### config.mk
export PLATFORM = ihp-sg13g2
export DESIGN_NAME = ram64_block_mover_flat
export DESIGN_NICKNAME = d
export VERILOG_FILES = /design/src/rtl/ram_dma_pkg.sv /design/src/rtl/ram64_block_mover_if.sv /design/src/rtl/dma_addr_step.sv /design/src/rtl/ram64_block_mover.sv /design/src/flat_wrapper.sv
export SDC_FILE = /design/constraint.sdc
export NUM_CORES = 1
export LEC_CHECK = 0
export BUFFER_PORTS_ARGS = -buffer_cell sg13g2_buf_2
export CORE_MARGIN = 18
export CORE_UTILIZATION = 50
export CTS_BUF_LIST = sg13g2_buf_4
export CTS_CLUSTER_SIZE = 6
export DETAILED_ROUTE_END_ITERATION = 6
export PLACE_DENSITY = 0.76
export SLEW_MARGIN = 30
export SYNTH_ARGS = -nofsm -noshare
export SYNTH_HDL_FRONTEND = slang
export SYNTH_SLANG_ARGS = --single-unit
export TNS_END_PERCENT = 1
### constraint.sdc
create_clock -name clk -period 2 [get_ports clk]
set_clock_uncertainty 0.15 [all_clocks]
set_input_delay 0.1 -clock clk [delete_from_list [all_inputs] [get_ports clk]]
set_output_delay 0.1 -clock clk [all_outputs]
set_load 0.03 [all_outputs]
### src/rtl/ram_dma_pkg.sv
// Shared types and default sizes for the RAM64 block mover.
package ram_dma_pkg;
  localparam int DEF_WIDTH  = 16;
  localparam int DEF_ADDR_W = 6;

  typedef enum logic [1:0] {IDLE, READ, WRITE, FINISH} dma_state_t;
  typedef logic [DEF_ADDR_W-1:0] word_addr_t;
endpackage

### src/rtl/ram64_block_mover_if.sv
// Word-memory port between the block mover (master) and the RAM (slave).
interface ram64_block_mover_if
  import ram_dma_pkg::*;
#(
  parameter int WIDTH  = DEF_WIDTH,
  parameter int ADDR_W = DEF_ADDR_W
);
  logic [ADDR_W-1:0] mem_address;
  logic [WIDTH-1:0]  mem_in;
  logic              mem_load;
  logic [WIDTH-1:0]  mem_out;

  modport master (output mem_address, mem_in, mem_load, input mem_out);
  modport slave  (input mem_address, mem_in, mem_load, output mem_out);
endinterface

### src/rtl/dma_addr_step.sv
// Wrapping word pointer: parallel load, or step by one up or down.
module dma_addr_step #(
  parameter int ADDR_W = 6
) (
  input  logic              clk,
  input  logic              rst_n,
  input  logic              load,
  input  logic [ADDR_W-1:0] load_val,
  input  logic              step,
  input  logic              down,
  output logic [ADDR_W-1:0] ptr
);
  always_ff @(posedge clk or negedge rst_n) begin
    if (!rst_n)    ptr <= '0;
    else if (load) ptr <= load_val;
    else if (step) ptr <= down ? ptr - ADDR_W'(1) : ptr + ADDR_W'(1);
  end
endmodule

### src/rtl/ram64_block_mover.sv
// memmove-style block copy inside one word memory: one READ then one WRITE cycle per word.
module ram64_block_mover
  import ram_dma_pkg::*;
#(
  parameter int WIDTH  = DEF_WIDTH,
  parameter int ADDR_W = DEF_ADDR_W
) (
  input  logic                clk,
  input  logic                rst_n,
  input  logic                start,
  input  logic [ADDR_W-1:0]   src,
  input  logic [ADDR_W-1:0]   dst,
  input  logic [ADDR_W:0]     len,
  output logic                busy,
  output logic                done,
  ram64_block_mover_if.master mem
);
  localparam logic [ADDR_W:0] DEPTH = (ADDR_W+1)'(1) << ADDR_W;

  dma_state_t        state, state_nxt;
  logic [ADDR_W:0]   len_c, remaining;
  logic [ADDR_W-1:0] diff, len_m1, rd_ptr, wr_ptr;
  logic              desc_now, dir_down, accept, step;
  logic [WIDTH-1:0]  data_q;

  assign len_c    = (len > DEPTH) ? DEPTH : len;
  assign diff     = dst - src;
  assign len_m1   = ADDR_W'(len_c - (ADDR_W+1)'(1));
  // Destination lands ahead of the source inside the block: copy from the top down.
  assign desc_now = (diff != '0) && ({1'b0, diff} < len_c);
  assign accept   = (state == IDLE) && start;
  assign step     = (state == WRITE);

  dma_addr_step #(.ADDR_W(ADDR_W)) u_rd (
    .clk, .rst_n, .load(accept), .load_val(desc_now ? src + len_m1 : src),
    .step, .down(dir_down), .ptr(rd_ptr)
  );

  dma_addr_step #(.ADDR_W(ADDR_W)) u_wr (
    .clk, .rst_n, .load(accept), .load_val(desc_now ? dst + len_m1 : dst),
    .step, .down(dir_down), .ptr(wr_ptr)
  );

  always_ff @(posedge clk or negedge rst_n) begin
    if (!rst_n) begin
      state     <= IDLE;
      remaining <= '0;
      data_q    <= '0;
      dir_down  <= 1'b0;
    end else begin
      state <= state_nxt;
      if (accept) begin
        remaining <= len_c;
        dir_down  <= desc_now;
      end else if (step) begin
        remaining <= remaining - (ADDR_W+1)'(1);
      end
      if (state == READ) data_q <= mem.mem_out;
    end
  end

  // Outputs decode the registered state only, so mem_load cannot glitch.
  always_comb begin
    state_nxt       = state;
    busy            = 1'b0;
    done            = 1'b0;
    mem.mem_address = '0;
    mem.mem_in      = '0;
    mem.mem_load    = 1'b0;
    case (state)
      IDLE:   if (start) state_nxt = (len_c == '0) ? FINISH : READ;
      READ: begin
        busy            = 1'b1;
        mem.mem_address = rd_ptr;
        state_nxt       = WRITE;
      end
      WRITE: begin
        busy            = 1'b1;
        mem.mem_address = wr_ptr;
        mem.mem_in      = data_q;
        mem.mem_load    = 1'b1;
        state_nxt       = (remaining == (ADDR_W+1)'(1)) ? FINISH : READ;
      end
      FINISH: begin
        done      = 1'b1;
        state_nxt = IDLE;
      end
      default: state_nxt = IDLE;
    endcase
  end
endmodule

### src/flat_wrapper.sv
// flat-port wrapper written by rule: the top's interface ports become plain ports
module ram64_block_mover_flat import ram_dma_pkg::*;
#(
  parameter int WIDTH  = DEF_WIDTH,
  parameter int ADDR_W = DEF_ADDR_W
)
  (clk, rst_n, start, src, dst, len, busy, done, mem_mem_address, mem_mem_in, mem_mem_load, mem_mem_out);
  ram64_block_mover_if #(.WIDTH(WIDTH), .ADDR_W(ADDR_W)) mem_i ();
  input  logic clk;
  input  logic rst_n;
  input  logic start;
  input  logic [ADDR_W-1:0] src;
  input  logic [ADDR_W-1:0] dst;
  input  logic [ADDR_W:0] len;
  output logic busy;
  output logic done;
  output wire logic [$bits(mem_i.mem_address)-1:0] mem_mem_address;
  output wire logic [$bits(mem_i.mem_in)-1:0] mem_mem_in;
  output wire logic [$bits(mem_i.mem_load)-1:0] mem_mem_load;
  input wire logic [$bits(mem_i.mem_out)-1:0] mem_mem_out;
  assign mem_mem_address = mem_i.mem_address;
  assign mem_mem_in = mem_i.mem_in;
  assign mem_mem_load = mem_i.mem_load;
  assign mem_i.mem_out = mem_mem_out;
  ram64_block_mover #(.WIDTH(WIDTH), .ADDR_W(ADDR_W)) u_core (.clk(clk), .rst_n(rst_n), .start(start), .src(src), .dst(dst), .len(len), .busy(busy), .done(done), .mem(mem_i));
endmodule
Yosys cells after proc, flatten, opt, wreduce, memory -nomap -nowiden

Index checks and enable logic that the tools add are counted.

Eq/ne operators: 5
Magnitude comparators: 2
Muxes and demuxes: 20
$add $sub $neg: 9
Reduce and logical (&&, ||, !) cells: 7

Operator list:

| operator                                                              | number |
|---|---|
| 6-bit 2-to-1 mux                                                      | 8 |
| 7-bit 2-to-1 mux                                                      | 3 |
| 6-bit by 1-bit subtractor with 6-bit output, second input constant    | 3 |
| 16-bit 2-to-1 mux                                                     | 1 |
| 6-bit by 1-bit adder with 6-bit output, second input constant         | 2 |
| 6-bit adder                                                           | 2 |
| 6-bit one-hot mux with 2 select lines                                 | 1 |
| 2-bit one-hot mux with 4 select lines                                 | 1 |
| 7-bit by 1-bit equality test with 1-bit output, second input constant | 1 |
| 7-bit > comparator, second input constant                             | 1 |
| 7-bit logical NOT                                                     | 1 |
| 6-bit by 7-bit less-than comparator with 1-bit output                 | 1 |
| 7-bit by 1-bit subtractor with 7-bit output, second input constant    | 1 |
| 2-bit 2-to-1 mux                                                      | 3 |
| 6-bit nonzero test                                                    | 1 |
| 6-bit subtractor                                                      | 1 |
| 2-bit equality test, second input constant                            | 2 |
| 1-bit 2-to-1 mux                                                      | 3 |
| 2-bit by 1-bit equality test with 1-bit output, second input constant | 1 |
| 1-bit logical AND                                                     | 2 |
| 2-bit logical NOT                                                     | 1 |
| 2-bit != test, second input constant                                  | 1 |
| 2-bit nonzero test                                                    | 1 |
| 2-bit OR reduction                                                    | 1 |

Logic and storage cells: 49
Register bits: 38
Output and inout port bits: 25

Depth between registers and ports, before layout

Gate-level depths: netlist of run 1.

Word-level depth: 6
Depth in mapped cells: 12

By module

From an unflattened synthesis of run 1, not the netlist that was laid out.

Cells, all modules: 403
Area total of the unflattened synthesis: 5605.9 µm²

Modules (own cells, without submodules):

| module            | seq. area each (µm²) | area each (µm²) | cells an instance | times used |
|---|---|---|---|---|
| ram64_block_mover | 1273.7               | 4129.1          | 299               | 1 |
| dma_addr_step     | 293.9                | 738.4           | 52                | 2 |

Worst setup path after synthesis of run 1

No wires, ideal clock.

Kind: in2reg
Start: in dst[1]
End: reg u_core.u_wr.ptr[1]
Stages on the path: 12
Data required time: 1.712 ns
Slack: 0.163 ns
Library setup time: 0.138 ns
Data arrival time: 1.549 ns
Path through: buf_8 xnor2_1 mux2_1 nor4_1 a21o_1 a22oi_1 nor3_1 nor4_2 nor3_2 buf_8 mux2_1 a221oi_1

Longest elaborated chain between the ends: 5
Elaborated cells on any way between the ends: 7

RTL lines:

| what                                                                                        | line                    | RTL |
|---|---|---|
| start, declared                                                                             | flat_wrapper.sv:13      | `input logic [ADDR_W-1:0] dst;` |
| 6-bit subtractor                                                                            | ram64_block_mover.sv:27 | `assign diff = dst - src;` |
| 6-bit by 7-bit less-than comparator with 1-bit output or 6-bit nonzero test (tied branches) | ram64_block_mover.sv:30 | `assign desc_now = (diff != '0) && ({1'b0, diff} < len_c);` |
| 1-bit logical AND                                                                           | ram64_block_mover.sv:30 |  |
| 6-bit 2-to-1 mux *                                                                          | ram64_block_mover.sv:40 | `.clk, .rst_n, .load(accept), .load_val(desc_now ? dst + len_m1 : dst),` |
| 6-bit 2-to-1 mux *                                                                          | dma_addr_step.sv:15     | `else if (load) ptr <= load_val;` |
| end signal, assigned                                                                        | dma_addr_step.sv:15     |  |
| end signal, assigned                                                                        | dma_addr_step.sv:16     | `else if (step) ptr <= down ? ptr - ADDR_W'(1) : ptr + ADDR_W'(1);` |
| end, declared                                                                               | dma_addr_step.sv:11     | `output logic [ADDR_W-1:0] ptr` |

Mark *: on every way between the ends. The rest lies on a longest branch, timed or not.
A chain may end at the register's enable or synchronous reset.

Worst setup path after layout of run 1

Start: in len[3]
End: reg u_core.u_rd.ptr[5]

Longest elaborated chain between the ends: 6
Elaborated cells on any way between the ends: 8

RTL lines:

| what                                                                                                                 | line                                             | RTL |
|---|---|---|
| start, declared                                                                                                      | flat_wrapper.sv:14                               | `input logic [ADDR_W:0] len;` |
| 7-bit > comparator                                                                                                   | ram64_block_mover.sv:26                          | `assign len_c = (len > DEPTH) ? DEPTH : len;` |
| 7-bit 2-to-1 mux *                                                                                                   | ram64_block_mover.sv:26                          |  |
| 6-bit by 1-bit subtractor with 6-bit output or 6-bit by 7-bit less-than comparator with 1-bit output (tied branches) | ram64_block_mover.sv:28, ram64_block_mover.sv:30 |  |
| 6-bit adder or 1-bit logical AND (tied branches)                                                                     | ram64_block_mover.sv:35, ram64_block_mover.sv:30 |  |
| 6-bit 2-to-1 mux *                                                                                                   | ram64_block_mover.sv:35                          | `.clk, .rst_n, .load(accept), .load_val(desc_now ? src + len_m1 : src),` |
| 6-bit 2-to-1 mux *                                                                                                   | dma_addr_step.sv:15                              |  |
| end signal, assigned                                                                                                 | dma_addr_step.sv:15                              |  |
| end signal, assigned                                                                                                 | dma_addr_step.sv:16                              |  |
| end, declared                                                                                                        | dma_addr_step.sv:11                              |  |

Marked as above.

==> results of run 1 <==
==> cells in the final DEF (no fill, tap or decap), types with 9 or more instances in the layout <==
cell type / instances
a21oi_1: 12
a221oi_1: 10
a22oi_1: 12
and2_1: 21
buf_1: 48
buf_2: 68
buf_4: 9
dfrbpq_1: 38
dlygate4sd3_1: 22
inv_1: 20
mux2_1: 24
nand2_1: 26
nand2b_1: 12
nand3_1: 13
nor2_1: 28
nor2b_1: 21
nor3_1: 19
nor4_1: 11
o21ai_1: 35
xnor2_1: 27
==> synth_stat cells <==
library cell  number  area share
dfrbpq_1          38        0.31
o21ai_1           35       0.054
nor2_1            28       0.034
xnor2_1           27       0.066
nand2_1           26       0.032
mux2_1            24       0.073
buf_1             22       0.027
and2_1            21       0.032
nor2b_1           21       0.032
nor3_1            21       0.032
inv_1             18       0.017
nand3_1           13       0.020
a21oi_1           12       0.018
a22oi_1           12       0.022
nand2b_1          12       0.018
nor4_1            11       0.020
a221oi_1          10       0.024
or2_1              8       0.012
xor2_1             8       0.020
buf_4              7       0.017
and4_2             5       0.014
buf_8              5       0.020
nand4_1            5      0.0092
a21o_1             4      0.0086
or3_1              4      0.0086
and4_1             3      0.0073
nand3b_1           3      0.0064
buf_2              2      0.0031
nor4_2             2      0.0073
or3_2              2      0.0049
a21oi_2            1      0.0024
and3_1             1      0.0021
buf_16             1      0.0077
mux2_2             1      0.0034
nand2b_2           1      0.0024
nor2_2             1      0.0018
nor3_2             1      0.0028
or4_1              1      0.0024
==> power breakdown <==
group | total [W] | internal, W | switching [W]
combinational | 0.00155 | 0.000725 | 0.000822
clock | 0.000337 | 0.000168 | 0.000170
sequential | 0.00173 | 0.00154 | 0.000190
total | 0.00362 | 0.00244 | 0.00118
==> cell families (layout without fill, tap and decap cells) <==
kind of cell              count (synthesis)  in the layout  synth area share
and+or+nand+nor                         190            190             0.303
DFF                                      38             38             0.314
xor gates and xnor gates                 35             35            0.0857
buffers and inverters                    55            168            0.0913
muxes                                    25             25            0.0769
AOI/OAI and AO/OA                        74             74             0.129
==> worst max-delay path, delay by kind of cell <==
family / cells / cell delay (ns)
buffers and inverters: 2 / 0.47
and+or+nand+nor: 6 / 0.96
AOI/OAI and AO/OA: 2 / 0.19
xor gates and xnor gates: 1 / 0.12
==> state kept, by name, indices dropped and copies added (netlist names) <==
signal and flops:
u_core.u_rd.ptr 6, u_core.dir_down 1, u_core.u_wr.ptr 6, u_core.remaining 7, u_core.state 2, u_core.data_q 16
==> cell type report <==
type,count,area (sq um),area share
Multi-Input combinational cell,324,3540,0.506
Sequential cell,38,1860,0.266
Timing Repair Buffer,139,1350,0.193
Clock buffer,9,131,0.0187
Inverter,18,98.0,0.0140
Clock inverter,2,10.9,0.00156
==> metal layers <==
metal | vias up | track usage
Metal5 | - | 0
Metal2 | 1547 | 0.225
Metal3 | 90 | 0.125
Metal1 | 1698 | -
Metal4 | 0 | 0.000438
==> repair_timing <==
| item | CTS | global route |
|---|---|---|
| hold endpoints to repair | 26 | 0 |
| gates resized for setup | 0 | 3 |
| hold buffers | 22 | 0 |
| endpoints found under the setup margin | 0 | 3 |
==> how the worst max path moves through the flow <==
stage | slack, ns | end | depth (start not counted) | from
after detailed placement | -0.08 | u_core.u_wr.ptr[0] | 14 | src[1]
after CTS | 0.14 | u_core.u_rd.ptr[5] | 12 | len[3]
after global routing | -0.01 | u_core.u_wr.ptr[5] | 13 | len[3]
after floorplan | 0.16 | u_core.u_wr.ptr[1] | 12 | dst[1]
final | 0.12 | u_core.u_rd.ptr[5] | 11 | len[3]
after global placement | 0.02 | u_core.u_wr.ptr[0] | 14 | src[1]
==> metrics by stage <==
step	TNS (ns)	setup WS [ns]
floorplan	0	0.163
global placement	0	0.0179
detailed placement	-0.250	-0.0750
CTS	0	0.139
global route	-0.0115	-0.0115
finish	0	0.121
==> run_results.csv, run 1 <==
group,metric,value,unit
setup_path,startpoint_type,"primary input",
clock_tree,cts.sinks,38,
min_path,hold_class,"primary input to flop",
timing,slew_headroom,0.895,
global_routing,grt_pass1_wl,20.6,mm
routing,route.metal3.wl,5.51,mm
timing,rsz0062_at_grt,"yes",
timing,fin_crit,1.88,ns
clock_tree,clk_pin_slew,0.04,ns
clock_tree,cts.root.buffer_cell,"buf_4",
timing,slew_viol_final,0,
layout,post-route-util,0.609,
routing,metal2_length,6.91,mm
synthesis,ys_types,38,
layout,diodes,0,
timing,fmax,532,MHz
setup_path,reg2reg_depth,6,
layout,area_growth_syn_to_layout,17.9,%
synthesis,ys_seq_area_frac,0.314,
clock_tree,cts_buffers,9,
setup_path,crit_path_cell_trace,"dlygate4sd3_1 > buf_2 > nor2_1 > nand2_1 > nor4_1 > nor3_1 > o21ai_1 > and4_1 > nor4_1 > xnor2_1 > a21oi_1",
power_and_ir_drop,p_leak,321,nW
clock_tree,ctsLongestPathBuffers,2,
routing,drc,0,
power_and_ir_drop,vdd.ir_drop.worst,5.02,mV
setup_path,critical_path_class,"primary input to flop",
layout,postLayoutCellArea,6990,sq um
setup_path,cpPeakStageDelay,0.36,ns
placement,place_inst,497,
die,num_tap_cells,0,
min_path,holdPathStages,3,
placement,io_buffers,62,
routing,drt-pass1-iter-count,4,
global_routing,antenna_found_initial,0,
clock_tree,clock_latency,0.22,ns
routing,ant_nets,0,
layout,layout.nets,568,
timing,setup_violations,0,
die,core_area,11500,sq um
synthesis,synthesis.nets,455,
die,num_rows,28,
routing,highest_layer,"Metal4",
layout,drive_gt1_frac,0.179,
die,io_pins,63,
min_path,hold_path_end,"u_core.u_rd.ptr[3]",
setup_path,cp_max_fo,5,
setup_path,worstPathRequired,1.95,ns
global_routing,grt_pass1_vias,3321,
synthesis,yosysWarnings,1,
layout,fillers,622,
setup_path,r2r_end,"u_core.u_wr.ptr[1]",
placement,globalplace.congestion,0.512,
setup_path,reg2reg_from,"u_core.state[1]",
die,fp.dieH,145,um
die,die_x,145,um
min_path,hp-start,"src[3]",
routing,vias,3335,
layout,final_cell_count_no_fill,530,
global_routing,overflow,0,
global_routing,grt_max_degree,9,
global_routing,grt_util_all_layers,0.0844,
synthesis,synth_cells,417,
placement,place_area,6470,sq um
routing,wl_per_cell,24.3,um
routing,viasPerCell,6.29,
setup_path,crit_top_cell,"nor4_1",
timing,hold_viol_final,0,
setup_path,arrival,1.83,ns
status,status,"complete, no violations",
routing,metal4_length,448,um
synthesis,ys_seq_elements,38,
routing,drt_iter0_markers,237,
timing,fin_crit_sh,0.940,
clock_tree,cts_setup_buffers,0,
timing,drv_fanout,0,
timing,worst-slew-pin-transition,0.263,ns
synthesis,syn_area,5930,sq um
setup_path,slowest_stage,"dlygate4sd3_1",
synthesis,postSynthAreaPerCell,14.2,sq um
die,start_util,0.516,
run,max_cap_viol_count,0,
power_and_ir_drop,total_power,0.00362,W
placement,dp_hpwl,9.89,mm
setup_path,end_kind,"flop",
clock_tree,htree_levels,3,
die,dieArea,21000,sq um
timing,holdWs,0.0284,ns
clock_tree,tritoncts,"built",
routing,wirelength,12.9,mm
power_and_ir_drop,powerDensity,518,nW/um^2
setup_path,rrSetupSlack,0.49,ns
(Power assumes the default switching activity.)
==> run 2: changes to the inputs <==
==> constraint.sdc (replaced) <==
create_clock -name clk -period 2 [get_ports clk]
set_clock_uncertainty 0.15 [all_clocks]
set_input_delay 0.4 -clock clk [delete_from_list [all_inputs] [get_ports clk]]
set_output_delay 0.4 -clock clk [all_outputs]
set_load 0.03 [all_outputs]
==> run 2 against run 1 <==
Against the previous run: the flow now finishes with violations (negative setup slack); sequential cell count stayed put; sequential power hardly changed; die area stayed put; via count is 1.8% higher; fmax is 10% lower; setup slack worse by 0.22 ns; global-route usage is 0.19 points lower; worst hold slack better by 0.14 ns; register-to-register slack better by 0.02 ns; largest cell class unchanged.
==> run_results.csv, run 2 (synthesis results as in run 1) <==
group,metric,value,unit
timing,fin_crit,2.10,ns
timing,slew_headroom,0.864,
setup_path,cpPeakStageDelay,0.19,ns
routing,metal2_length,6.94,mm
status,violations,"negative setup slack",
clock_tree,ctsLongestPathBuffers,2,
global_routing,overflow,0,
die,start_util,0.516,
setup_path,arrival,2.02,ns
power_and_ir_drop,powerDensity,502,nW/um^2
clock_tree,cts.sinks,38,
global_routing,grt_util_all_layers,0.0825,
timing,fin_ws,-0.0957,ns
timing,finalSetupTns,-0.828,ns
routing,drt-pass1-iter-count,4,
clock_tree,cts.root.buffer_cell,"buf_4",
setup_path,slowest_stage,"mux2_1",
min_path,holdPathStages,1,
timing,setup_violations,12,
setup_path,crit_buf_inv,3,
global_routing,grt_pass1_wl,20.4,mm
setup_path,critical_path_class,"primary input to flop",
die,io_pins,63,
run,max_cap_viol_count,0,
placement,io_buffers,62,
setup_path,cp.depth,13,
timing,drv_fanout,0,
layout,reg.largest.list,"u_core.data_q (16), u_core.remaining (7)",
setup_path,crit_path_cell_trace,"buf_16 > xnor2_1 > buf_1 > mux2_1 > nor4_2 > a21o_1 > a22oi_1 > nor3_2 > nor4_2 > nor3_2 > buf_8 > mux2_1 > a221oi_1",
clock_tree,hold_buffers,0,
die,fp.dieH,145,um
layout,final_cell_mix,"105 x buf_1, 71 x buf_2, 38 x dfrbpq_1",
setup_path,cp_max_fo,6,
routing,drt_iter0_markers,204,
setup_path,end_kind,"flop",
layout,largest_reg_flops,16,
setup_path,startpoint_type,"primary input",
placement,place_inst,557,
layout,final_cell_count_no_fill,573,
die,num_rows,28,
timing,hold_viol_final,0,
layout,drive_gt1_frac,0.194,
layout,max_flop_register,"u_core.data_q",
placement,globalplace.congestion,0.522,
layout,final_common_cell,"buf_1",
clock_tree,htree_levels,3,
timing,rsz0062_at_grt,"yes",
global_routing,grt_pass1_vias,3329,
power_and_ir_drop,p_leak,301,nW
routing,route.metal3.wl,5.49,mm
routing,wirelength,13.0,mm
timing,worst-slew-pin-transition,0.340,ns
die,die_x,145,um
power_and_ir_drop,vdd.ir_drop.worst,12.5,mV
timing,fmax,477,MHz
routing,vias,3394,
placement,dp_hpwl,10.7,mm
clock_tree,clock_latency,0.22,ns
power_and_ir_drop,total_power,0.00366,W
die,dieArea,21000,sq um
layout,diodes,0,
routing,wl_per_cell,22.7,um
setup_path,reg2reg_depth,4,
timing,slew_viol_final,0,
status,status,"finished, violations left",
setup_path,critical-path-top-delay-family,"simple AND/OR/NAND/NOR gates",
clock_tree,tritoncts,"built",
routing,viasPerCell,5.92,
layout,post-route-util,0.635,
timing,holdWs,0.171,ns
routing,drc,0,
min_path,hold_class,"flop to flop",
layout,layout.nets,611,
setup_path,worstPathRequired,1.93,ns
routing,ant_nets,0,
routing,metal4_length,599,um
die,num_tap_cells,0,
clock_tree,cts_buffers,9,
layout,area_growth_syn_to_layout,23.0,%
global_routing,antenna_found_initial,0,
timing,fin_crit_sh,1.05,
global_routing,grt_max_degree,9,
die,core_area,11500,sq um
clock_tree,clk_pin_slew,0.04,ns
==> run 2: changes by cell type in the layout (fill, tap and decap cells not counted), sizes merged <==
cell	change
buf	+65
dlygate4sd3	-22
==> run 2: through the flow <==
stage | cell area, sq um | worst slack (ns)
floorplan | 5940 | -0.116
global placement | 6970 | -0.206
detailed placement | 6970 | -0.299
CTS | 7140 | -0.0173
global route | 7290 | -0.217
finish | 7290 | -0.0957
==> run 2: final cells by class <==
type	count	area, sq um
clock inverters	2	10.9
flip-flops and latches	38	1860
inverters	18	98.0
multi-input cells	324	3620
fillers	631	4190
repair buffers	182	1570
clock buffers	9	131
==> run 2: worst reg2reg max path: stages (launching register included) <==
cell	delay, ns
dfrbpq_1	0.22
nor2b_1	0.33
buf_2	0.22
buf_1	0.23
mux2_1	0.22
==> run 2: power by group <==
| group | switching [W] | internal, W |
|---|---|---|
| logic | 0.000834 | 0.000764 |
| registers | 0.000187 | 0.00154 |
| clock network | 0.000161 | 0.000168 |
==> run 2: routing by layer <==
layer / vias up / share of wire / global-route usage
Metal2: 1515 / 0.53 / 0.215
Metal5: - / 0 / 0
Metal1: 1785 / - / -
Metal3: 94 / 0.42 / 0.123
Metal4: 0 / 0.046 / 0.00482
==> run 2: what timing repair did <==
item                                    4_1_cts  5_1_grt
endpoints found under the setup margin       12       13
resized for setup                             3       10
setup buffers                                 0        5
pin swaps                                     4       11
cloned                                        0        0
==> run 2: path summary, 6_finish.rpt <==
path | from | end | slack [ns]
max | dst[1] | u_core.u_wr.ptr[1] | -0.1
min | u_core.data_q[8] | u_core.data_q[8] | 0.17
max reg2reg | u_core.state[0] | u_core.data_q[15] | 0.51
min reg2reg | u_core.data_q[8] | u_core.data_q[8] | 0.17
max in group asynchronous | rst_n | u_core.remaining[2] | 1.01
min in group asynchronous | rst_n | u_core.data_q[8] | 0.24
==> run 3: changes to the inputs <==
--- a/config.mk
+++ b/config.mk
@@ -5,13 +5,14 @@
 export SDC_FILE = /design/constraint.sdc
 export NUM_CORES = 1
 export LEC_CHECK = 0
+export ABC_AREA = 1
 export BUFFER_PORTS_ARGS = -buffer_cell sg13g2_buf_2
 export CORE_MARGIN = 18
 export CORE_UTILIZATION = 50
 export CTS_BUF_LIST = sg13g2_buf_4
 export CTS_CLUSTER_SIZE = 6
 export DETAILED_ROUTE_END_ITERATION = 6
-export PLACE_DENSITY = 0.76
+export PLACE_DENSITY = 0.77
 export SLEW_MARGIN = 30
 export SYNTH_ARGS = -nofsm -noshare
 export SYNTH_HDL_FRONTEND = slang
==> run 3 against run 2 <==
Against the previous run: sequential cell count is the same; via count down 10%; global-route usage is 0.44 points lower; critical endpoint is now u_core.u_rd.ptr[5]; wire length shrank 14%; the flow now finishes without violations; critical path type unchanged; final cell count shrank 4.9%.
==> run_results.csv, run 3 <==
group,metric,value,unit
synthesis,ys_types,32,
clock_tree,cts_resized,0,
power_and_ir_drop,p_leak,298,nW
power_and_ir_drop,vdd.ir_drop.worst,6.25,mV
setup_path,critical_path_class,"primary input to flop",
status,status,"complete, no violations",
setup_path,end_kind,"flop",
timing,rsz0062_at_grt,"no",
die,io_pins,63,
setup_path,cp.depth,17,
global_routing,gr-usage-metal4,0,
synthesis,synth_cells,438,
synthesis,synth_area_leader_cell,"dfrbpq_1",
min_path,hold_class,"flop to flop",
layout,drive_gt1_frac,0.211,
global_routing,grt_pass1_vias,3072,
setup_path,crit_buf_inv,4,
synthesis,syn_area,5550,sq um
clock_tree,tritoncts,"built",
timing,setup_violations,0,
layout,max_flop_register,"u_core.data_q",
synthesis,yosysMostFrequentCell,"nand2_1",
layout,fillers,623,
layout,postLayoutCellArea,6480,sq um
routing,wirelength,11.2,mm
setup_path,startpoint_type,"primary input",
layout,final_cell_count_no_fill,545,
global_routing,grt-busiest-layer,"Metal2",
die,fp.dieH,141,um
clock_tree,cts.sinks,38,
clock_tree,cts_buffers,9,
layout,final_cell_mix,"67 x buf_2, 64 x nand2_1, 58 x inv_1",
layout,area_growth_syn_to_layout,16.8,%
layout,largest_reg_flops,16,
power_and_ir_drop,total_power,0.00399,W
synthesis,synthesis.nets,476,
routing,viasPerCell,5.58,
setup_path,slowest_stage,"nand3_1",
die,core_area,10700,sq um
routing,drt-pass1-iter-count,4,
setup_path,arrival,1.78,ns
timing,fin_crit_sh,0.916,
clock_tree,clock_latency,0.22,ns
synthesis,yosys-top-cells-count,"64 x nand2_1, 56 x inv_1, 41 x nor2_1, 38 x a21oi_1, 38 x dfrbpq_1",
setup_path,crit_top_cell,"nand2_2",
routing,ant_nets,0,
placement,dp_slack,-0.0626,ns
setup_path,reg2reg_depth,10,
synthesis,synth.area.top_cells,"dfrbpq_1 34%, nand2_1 8.4%, a21oi_1 6.2%",
die,die_x,141,um
timing,worst-slew-pin-transition,0.321,ns
layout,reg.largest.list,"u_core.data_q (16), u_core.remaining (7)",
timing,slew_viol_final,0,
die,dieArea,20000,sq um
timing,fin_crit,1.83,ns
layout,layout.nets,583,
layout,multi_input_comb_area,3220,sq um
global_routing,grt_util_all_layers,0.0781,
layout,final_common_cell,"buf_2",
clock_tree,htree_levels,3,
layout,diodes,0,
setup_path,crit_path_cell_trace,"buf_2 > inv_8 > nand2_2 > nand3_1 > buf_1 > xnor2_1 > buf_2 > xnor2_1 > nand2_2 > nand2_2 > nand2_2 > nand2_2 > xnor2_1 > nand3_1 > nand2_1 > nand3_1 > a21oi_2",
placement,place_area,6330,sq um
setup_path,critical-path-top-delay-family,"simple AND/OR/NAND/NOR gates",
global_routing,grt_max_degree,9,
setup_path,reg2reg_from,"u_core.state[1]",
routing,vias,3040,
setup_path,rrSetupSlack,0.31,ns
timing,hold_viol_final,0,
setup_path,cpPeakStageDelay,0.15,ns
timing,fmax,546,MHz
synthesis,ys_seq_elements,38,
clock_tree,cts.root.buffer_cell,"buf_4",
setup_path,crit_start,"len[6]",
global_routing,grt_pass1_wl,18.1,mm
routing,drt_iter0_markers,199,
die,start_util,0.517,
global_routing,gr-usage-metal3,0.130,
global_routing,antenna_found_initial,0,
synthesis,synth.top_cell.area_share,0.335,
synthesis,synthFlopType,"dfrbpq_1",
synthesis,ys_seq_area_frac,0.335,
synthesis,yosysWarnings,1,
timing,fin_ws,0.168,ns
setup_path,cp_max_fo,7,
timing,finalSetupTns,0,ns
setup_path,worstPathRequired,1.95,ns
layout,ff_latch_area,1860,sq um
clock_tree,ctsLongestPathBuffers,2,
die,num_rows,27,
global_routing,use_metal2,0.189,
placement,dp_hpwl,9.37,mm
synthesis,postSynthAreaPerCell,12.7,sq um
routing,drc,0,
placement,place_inst,532,
die,num_tap_cells,0,
timing,drv_fanout,0,
power_and_ir_drop,powerDensity,616,nW/um^2
routing,wl_per_cell,20.5,um
setup_path,r2r_end,"u_core.u_rd.ptr[4]",
setup_path,crit_end,"u_core.u_rd.ptr[5]",
run,max_cap_viol_count,0,
timing,slew_headroom,0.872,
placement,globalplace.congestion,0.504,
global_routing,overflow,0,
clock_tree,clk_pin_slew,0.04,ns
min_path,hp-start,"u_core.data_q[14]",
placement,io_buffers,62,
-- run 3: area by class of cell --
cell class,instances,share of cell area
Multi-Input combinational cell,326,0.496
Sequential cell,38,0.287
Timing Repair Buffer,110,0.142
Inverter,60,0.0532
Clock inverter,2,0.00168
Clock buffer,9,0.0202
-- run 3: per-layer routing --
metal | up-vias | wire length [um]
Metal1 | 1653 | -
Metal2 | 1340 | 5690
Metal3 | 47 | 5250
Metal4 | 0 | 228
Metal5 | - | 0
-- run 3: kinds of logic (layout without fill, tap and decap cells) --
kind of cell / Yosys count / in the layout / share of synthesized area
buffers and inverters: 74 / 181 / 0.0853
xor gates and xnor gates: 31 / 31 / 0.0811
AOI/OAI and AO/OA: 75 / 75 / 0.131
and+or+nand+nor: 204 / 204 / 0.314
DFF: 38 / 38 / 0.335
muxes: 16 / 16 / 0.0523
-- run 3: worst reg2reg max path: stages, from the launching register on --
cell	delay (ns)
dfrbpq_1	0.20
nor2_1	0.17
inv_1	0.06
nor2_1	0.26
inv_1	0.23
buf_1	0.21
o21ai_1	0.08
a21oi_1	0.05
nor2_1	0.06
nand2_1	0.06
nand2_1	0.03
-- run 3: metrics by stage --
step | util | hold WS (ns)
after floorplan | - | 0.140
after global placement | 0.590 | 0.155
after detailed placement | 0.590 | 0.159
after CTS | 0.603 | 0.172
after global routing | 0.604 | 0.181
final | 0.604 | 0.169
-- run 3: power breakdown --
group	total (W)	switching, W	internal (W)
Combinational	0.00194	0.00114	0.000800
Sequential	0.00172	0.000159	0.00156
Clock	0.000333	0.000165	0.000168
-- run 3: worst min-delay path by stage --
stage	cells past startpoint	end
final	1	u_core.data_q[14]
after detailed placement	1	u_core.data_q[8]
after global placement	2	u_core.u_rd.ptr[5]
after global routing	1	u_core.data_q[15]
after CTS	2	u_core.u_wr.ptr[4]
after floorplan	2	u_core.remaining[2]
-- run 3: what timing repair did --
action | CTS | global route
hold buffers | 0 | 0
setup endpoints to repair | 0 | 2
setup buffers | 0 | 2
